### src/rtl/div_seq_pkg.sv
// Shared types and constants for the sequential 2W/W unsigned divider.
package div_seq_pkg;

    // Default divisor/quotient/remainder width; the dividend is twice as wide.
    localparam int DIV_W = 8;

    typedef enum logic [1:0] {
        IDLE = 2'd0,
        RUN  = 2'd1,
        DONE = 2'd2
    } div_state_e;

    // Bits needed to count W-1 down to 0 (never narrower than one bit).
    function automatic int cnt_width(input int w);
        return (w > 1) ? $clog2(w) : 1;
    endfunction

endpackage

### src/rtl/div16x8_seq_if.sv
// Request/result bundle of the sequential divider.
interface div16x8_seq_if
    import div_seq_pkg::*;
#(
    parameter int W = DIV_W
);
    logic           start;
    logic [2*W-1:0] dividend;
    logic [W-1:0]   divisor;
    logic           busy;
    logic           done;
    logic [W-1:0]   quotient;
    logic [W-1:0]   remainder;
    logic           div_by_zero;
    logic           overflow;

    // Requester side.
    modport master (
        output start, dividend, divisor,
        input  busy, done, quotient, remainder, div_by_zero, overflow
    );

    // Divider side.
    modport slave (
        input  start, dividend, divisor,
        output busy, done, quotient, remainder, div_by_zero, overflow
    );
endinterface

### src/rtl/div_step.sv
// One restoring division step: shift in a dividend bit, trial-subtract the divisor.
module div_step
    import div_seq_pkg::*;
#(
    parameter int W = DIV_W
) (
    input  logic [W:0]   rem_i,
    input  logic         bit_i,
    input  logic [W-1:0] divisor_i,
    output logic [W:0]   rem_o,
    output logic         qbit_o
);
    logic [W+1:0] shifted;

    // Compare on the full shifted width so no carry is lost; the kept
    // remainder is always below the divisor, so W+1 bits hold it.
    always_comb begin
        shifted = {rem_i, bit_i};
        qbit_o  = (shifted >= {2'b00, divisor_i});
        rem_o   = qbit_o ? (shifted[W:0] - {1'b0, divisor_i}) : shifted[W:0];
    end
endmodule

### src/rtl/div16x8_seq.sv
// Radix-2 restoring unsigned divider: 2W-bit dividend by W-bit divisor,
// one quotient bit per RUN cycle, with divide-by-zero and overflow detection.
module div16x8_seq
    import div_seq_pkg::*;
#(
    parameter int W = DIV_W
) (
    input  logic          clk,
    input  logic          rst,
    div16x8_seq_if.slave  bus
);
    localparam int CNT_W = cnt_width(W);

    div_state_e     state_q;
    logic [W:0]     rem_q;        // partial remainder
    logic [2*W-1:0] dvd_q;        // dividend bits still to be shifted in, MSB first
    logic [W-1:0]   dsr_q;        // latched divisor
    logic [W-1:0]   quo_q;        // quotient under construction
    logic [CNT_W-1:0] cnt_q;      // remaining RUN steps minus one
    logic           special_q;    // result already decided at accept; just wait one cycle
    logic           busy_q;
    logic           done_q;
    logic           dbz_q;
    logic           ovf_q;
    logic [W-1:0]   quot_res_q;
    logic [W-1:0]   rem_res_q;

    logic [W:0]     rem_d;
    logic           qbit_d;

    div_step #(.W(W)) u_step (
        .rem_i     (rem_q),
        .bit_i     (dvd_q[2*W-1]),
        .divisor_i (dsr_q),
        .rem_o     (rem_d),
        .qbit_o    (qbit_d)
    );

    // Control FSM plus datapath; all outputs come straight from registers.
    always_ff @(posedge clk or posedge rst) begin
        if (rst) begin
            state_q    <= IDLE;
            rem_q      <= '0;
            dvd_q      <= '0;
            dsr_q      <= '0;
            quo_q      <= '0;
            cnt_q      <= '0;
            special_q  <= 1'b0;
            busy_q     <= 1'b0;
            done_q     <= 1'b0;
            dbz_q      <= 1'b0;
            ovf_q      <= 1'b0;
            quot_res_q <= '0;
            rem_res_q  <= '0;
        end else begin
            unique case (state_q)
                IDLE: begin
                    if (bus.start) begin
                        dsr_q     <= bus.divisor;
                        rem_q     <= {1'b0, bus.dividend[2*W-1:W]};
                        dvd_q     <= {bus.dividend[W-1:0], {W{1'b0}}};
                        quo_q     <= '0;
                        cnt_q     <= CNT_W'(W - 1);
                        dbz_q     <= 1'b0;
                        ovf_q     <= 1'b0;
                        special_q <= 1'b0;
                        state_q   <= RUN;
                        busy_q    <= 1'b1;
                        if (bus.divisor == '0) begin
                            special_q  <= 1'b1;
                            dbz_q      <= 1'b1;
                            quot_res_q <= '1;
                            rem_res_q  <= bus.dividend[W-1:0];
                        end else if (bus.dividend[2*W-1:W] >= bus.divisor) begin
                            // High half already >= divisor: quotient cannot fit W bits.
                            special_q  <= 1'b1;
                            ovf_q      <= 1'b1;
                            quot_res_q <= '1;
                            rem_res_q  <= '1;
                        end
                    end
                end
                RUN: begin
                    rem_q        <= rem_d;
                    dvd_q        <= {dvd_q[2*W-2:0], 1'b0};
                    quo_q[cnt_q] <= qbit_d;
                    cnt_q        <= cnt_q - CNT_W'(1);
                    if (special_q) begin
                        state_q <= DONE;
                        busy_q  <= 1'b0;
                        done_q  <= 1'b1;
                    end else if (cnt_q == '0) begin
                        state_q    <= DONE;
                        busy_q     <= 1'b0;
                        done_q     <= 1'b1;
                        // Bit 0 of quo_q is still clear here; the last step supplies it.
                        quot_res_q <= quo_q | W'(qbit_d);
                        rem_res_q  <= rem_d[W-1:0];
                    end
                end
                DONE: begin
                    state_q <= IDLE;
                    done_q  <= 1'b0;
                end
                default: begin
                    state_q <= IDLE;
                    busy_q  <= 1'b0;
                    done_q  <= 1'b0;
                end
            endcase
        end
    end

    assign bus.busy        = busy_q;
    assign bus.done        = done_q;
    assign bus.quotient    = quot_res_q;
    assign bus.remainder   = rem_res_q;
    assign bus.div_by_zero = dbz_q;
    assign bus.overflow    = ovf_q;

endmodule
### src/flat_wrapper.sv
// flat-port wrapper written by rule: the top's interface ports become plain ports
module div16x8_seq_flat import div_seq_pkg::*;
#(
    parameter int W = DIV_W
)
  (clk, rst, bus_start, bus_dividend, bus_divisor, bus_busy, bus_done, bus_quotient, bus_remainder, bus_div_by_zero, bus_overflow);
  div16x8_seq_if #(.W(W)) bus_i ();
  input  logic clk;
  input  logic rst;
  input wire logic [$bits(bus_i.start)-1:0] bus_start;
  input wire logic [$bits(bus_i.dividend)-1:0] bus_dividend;
  input wire logic [$bits(bus_i.divisor)-1:0] bus_divisor;
  output wire logic [$bits(bus_i.busy)-1:0] bus_busy;
  output wire logic [$bits(bus_i.done)-1:0] bus_done;
  output wire logic [$bits(bus_i.quotient)-1:0] bus_quotient;
  output wire logic [$bits(bus_i.remainder)-1:0] bus_remainder;
  output wire logic [$bits(bus_i.div_by_zero)-1:0] bus_div_by_zero;
  output wire logic [$bits(bus_i.overflow)-1:0] bus_overflow;
  assign bus_i.start = bus_start;
  assign bus_i.dividend = bus_dividend;
  assign bus_i.divisor = bus_divisor;
  assign bus_busy = bus_i.busy;
  assign bus_done = bus_i.done;
  assign bus_quotient = bus_i.quotient;
  assign bus_remainder = bus_i.remainder;
  assign bus_div_by_zero = bus_i.div_by_zero;
  assign bus_overflow = bus_i.overflow;
  div16x8_seq #(.W(W)) u_core (.clk(clk), .rst(rst), .bus(bus_i));
endmodule
### config.mk
export PLATFORM = asap7
export DESIGN_NAME = div16x8_seq_flat
export DESIGN_NICKNAME = d
export VERILOG_FILES = /design/src/rtl/div_seq_pkg.sv /design/src/rtl/div16x8_seq_if.sv /design/src/rtl/div_step.sv /design/src/rtl/div16x8_seq.sv /design/src/flat_wrapper.sv
export SDC_FILE = /design/constraint.sdc
export NUM_CORES = 1
export LEC_CHECK = 0
export BUFFER_PORTS_ARGS = -buffer_cell BUFx3_ASAP7_75t_R
export CAP_MARGIN = 20
export CORE_ASPECT_RATIO = 0.8
export CORE_MARGIN = 3
export CORE_UTILIZATION = 39
export CORNER = BC
export DETAILED_ROUTE_END_ITERATION = 6
export HOLD_SLACK_MARGIN = 5.0
export PLACE_DENSITY = 0.68
export SYNTH_ARGS = -nofsm -noshare
export SYNTH_HDL_FRONTEND = slang
export SYNTH_SLANG_ARGS = --single-unit
export TNS_END_PERCENT = 50
### constraint.sdc
# times in ps, capacitances in fF
create_clock -name clk -period 565 [get_ports clk]
set_input_delay 56.5 -clock clk [delete_from_list [all_inputs] [get_ports clk]]
set_output_delay 56.5 -clock clk [all_outputs]
set_load 5 [all_outputs]
==> metrics list <==
* Average cell area after synthesis: about 0.14 um2
* Mapped cell area: 52.7 um2
- Static timing analysis puts the maximum clock frequency at approximately 3000 MHz.
* Crit share post-route: 0.594
- The detailed router placed roughly 3700 vias in this run.
- Post-place setup slack: 231 ps
- Total negative setup slack: 0 ps
- In the synthesized netlist, the number of instances is 370.
- Detailed Route WL: between 1 and 1.5 mm
* Vias in the first global route: between 3000 and 4000
* Count of inserted antenna diode cells: 0
* Result of the run: completed
- Power per standard cell area: 18600 mW/mm2
- The startpoint identified for the worst register-to-register timing path is u_core.dsr_q[0].
- For this configuration, the core starts out at a cell density of 0.407.
- Global-route usage over all layers: 0.0458
- The worst pin sits at a relative slew slack of 0.382.
* Max stage delay cell, worst path: OR3x1
* Worst Hold Depth: 2
- CTS root buf: BUFx4
- TritonCTS clock tree: built
- DRT antenna net count: 0
- The worst path needs 335 ps of the cycle, external delays included.
- After synthesis, the netlist uses 35 different library cells.
- The worst-case IR drop observed on VDD is 4.44 mV.
- Entering global routing, the biggest net connects 60 pins.
* Die boundary height: about 16 um
- H-tree Lvls: 3
- Cell Chain, Critical Path: INVx1, AND2x2, FAx1, MAJx2, OA211x2, OR3x1, AND3x1, OR3x1, OA211x2, AOI21x1
- For this run, the number of Yosys warnings is 1.
- Synth Register Bits: 59
- Using the TritonRoute via totals, the vias-per-cell ratio works out to around 7.
* Clk Latency, worst-skew pair: 47 ps
- Routed wire per std cell: 2.16 um
- Area enclosed by the die boundary: 312 um2
- Gr ovfl total: 0
- Grouping stages by cell kind, the critical path spends the most delay in simple AND/OR/NAND/NOR gates.
- I/O Buffers: 46
* Post-DP Area: ~60 um2
- Of the cells placed in the final design, the portion with a size suffix greater than 1 is 0.301.
- Smallest setup slack after layout: 230 ps
* Class of the most critical hold timing path: in2reg
- Synthesized-area fraction occupied by and/or/nand/nor cells: 0.157
- Buffers inserted to repair hold after CTS numbered 0.
* Clk pin slew, worst setup/hold paths: roughly 15 ps
* Cell area after layout: 61.4 um2
* I/O pin count: 47
- Post-CTS repair changed the size of 0 cells.
* Setup bufs post-CTS: 0
- Of the total synthesized cell area, the portion taken by full adders, half adders and majority gates is 0.0138.
* Setup Viol. Count Final: 0
* Max Clock Skew: between 3 and 4 ps
- The worst setup path is captured at a flip-flop.
- The first detailed-routing pass took 4 iterations.
* Placeable Area: 129 um2
- The final count of pins violating max slew is 0.
* Fin. Hold Viols: 0
- Compared with the post-synthesis result, the final layout area differs by 16.5%.
* Worst min-delay path endpoint: u_core.dsr_q[4]
* Post-synth top flop: DFFASRHQNx1
- Compound-Gate Fraction of Synth Area: 0.268
- Data arrival time at the worst-slack endpoint: 368 ps
* Delay contributed by the slowest stage of the critical path: 75 ps
- Startpoint class of the critical path: flip-flop
* Maxcap violations: 0
* Count of buffer and inverter cells on the critical path: 1
- At the end of routability-driven placement, the weighted congestion stood at 0.559.
- Highest net fanout along the worst path: 26
- Main combinational cell family by area after synthesis: compound AO/OA/AOI/OAI gates
- Setup repair after global routing left no endpoint under its margin.
* Sequential element share of the synthesized area: 0.424
- In this run the register-to-register setup slack is ~230 ps.
- Counting the buffers created by CTS gives 9.
- Total power draw: 1.14 mW
- Counting every sink on the clock net gives just under 60.
- Summed over all cells, the static leakage comes to between 30 and 40 nW.
- DRC violation count after routing: 0
* Crit Reg-Reg Endpoint: u_core.rem_q[2]
- HPWL after detailed placement: 894 um
* Clock Tree Buf Depth: 2
- In the synthesized netlist the async set-or-reset flop fraction comes to 1.00.
* Hold_sp: bus_divisor[4]
- First DRT Iteration DRCs: between 90 and 100
* Slew at the pin with the worst max-slew slack: 198 ps
- Cell Rows: 37
* Width of the die: 19 um
- Depth of the worst register-to-register path: 10
- Parity-gate share of the synthesized area counting xor and xnor cells: 0.0531
* Category of the critical setup timing path: reg2reg
- For this run, the post-layout net count is 492.
* Global-route wire length before repair: 1.81 mm
- Required time of the critical path: ~600 ps
## cells in the final DEF (no fill, tap or decap), types with 2 or more instances in the layout
master       Yosys  routed
INVx1           53      53
AO221x1          2       2
OR4x1            5       5
OAI21x1         12      12
OA21x2          23      23
XNOR2x1          5       5
TIEHIx1          1      59
OR2x2            4       4
XOR2x2           4       4
BUFx4            0       9
AO22x1           6       6
DFFASRHQNx1     59      59
XNOR2x2          8       8
BUFx8            0       2
MAJx2            4       4
AO21x1          10      10
AOI22x1          7       7
AND2x2          14      14
OAI22x1          5       5
NOR2x1           8       8
BUFx12           0       2
AOI21x1         32      32
OR3x1           13      13
AO32x1           3       3
NAND2x1         22      22
OA22x2           2       2
BUFx3            2      47
AND4x1           4       4
OA211x2         18      18
AND3x1          20      20
## sequential cells by signal, indices dropped and copies added, names as in the netlist
register,cells
u_core.bus.div_by_zero,1
u_core.bus.quotient,8
u_core.quo_q,8
u_core.special_q,1
u_core.dsr_q,8
u_core.bus.overflow,1
u_core.bus.done,1
u_core.rem_q,9
u_core.cnt_q,3
u_core.state_q,2
u_core.bus.busy,1
u_core.bus.remainder,8
u_core.dvd_q,8
## area by class of cell
type                       instances  area [um2]
clock inverter                     2       0.175
multi-input combinational        235        25.9
clock buffer                      14        1.81
fill                             704        68.0
tie                               59        2.58
tap                               74        2.16
timing repair buffer              47        4.11
inverter                          53        2.32
sequential                        59        22.4
## Yosys cell counts, drive strengths merged, types with 2 or more instances
cell       number  area share
AO21           10       0.017
OAI22           5       0.014
AND4            4      0.0077
BUF            22       0.040
NOR2            8       0.013
AND3           20       0.033
AO32            3      0.0066
OAI21          12       0.027
AOI21          32       0.071
AO221           2      0.0055
DFFASRHQN      59        0.42
XOR2            4       0.012
OA211          18       0.040
OA21           23       0.045
MAJ             4       0.010
OA22            2      0.0055
AO22            6       0.015
NAND2          23       0.039
OR3            13       0.022
OR2             4      0.0066
AND2           14       0.023
OR4             5      0.0097
AOI22           7       0.019
XNOR2          13       0.041
INV            53       0.044
## kinds of logic after synthesis
family / after synthesis
other: 1
buffers and inverters: 75
and+or+nand+nor: 92
AOI/OAI and AO/OA: 121
xor gates and xnor gates: 17
adders and majority gates: 5
DFF: 59
## metrics by stage
stage	hold WS, ps	instances	util
detailed placement	38.8	527	0.459
finish	24.2	543	0.475
CTS	23.4	543	0.475
global placement	38.5	527	0.459
global route	21.8	543	0.475
floorplan	37.2	428	-
## power breakdown
part	switching, mW	total, mW	internal (mW)
Sequential	0.0793	0.332	0.252
Clock	0.0604	0.142	0.0818
Combinational	0.351	0.669	0.318
Total	0.491	1.14	0.652
## layer usage
layer,share of wire,routed length (um),track usage,vias up
M3,0.41,479,0.0748,195
M1,-,-,-,1385
M5,0.015,18,0.00648,0
M7,0,0,0,-
M4,0.12,142,0.0284,19
M2,0.45,533,0.115,2112
M6,0,0,0,0
## how the worst max path moves through the flow
| stage | startpoint | endpoint | slack, ps | depth (start not counted) |
|---|---|---|---|---|
| 6_report | u_core.dsr_q[0] | u_core.rem_q[2] | 230 | 10 |
| 5_1_grt | u_core.dsr_q[0] | u_core.rem_q[2] | 219 | 10 |
| 4_1_cts | u_core.dsr_q[0] | u_core.rem_q[2] | 230 | 10 |
| 3_5_place_dp | u_core.dsr_q[0] | u_core.rem_q[2] | 231 | 10 |
| 3_3_place_gp | u_core.dsr_q[0] | u_core.rem_q[2] | 237 | 10 |
| 2_1_floorplan | u_core.dsr_q[0] | u_core.rem_q[0] | 293 | 12 |
No activity file was read; power rests on OpenSTA's default activity.
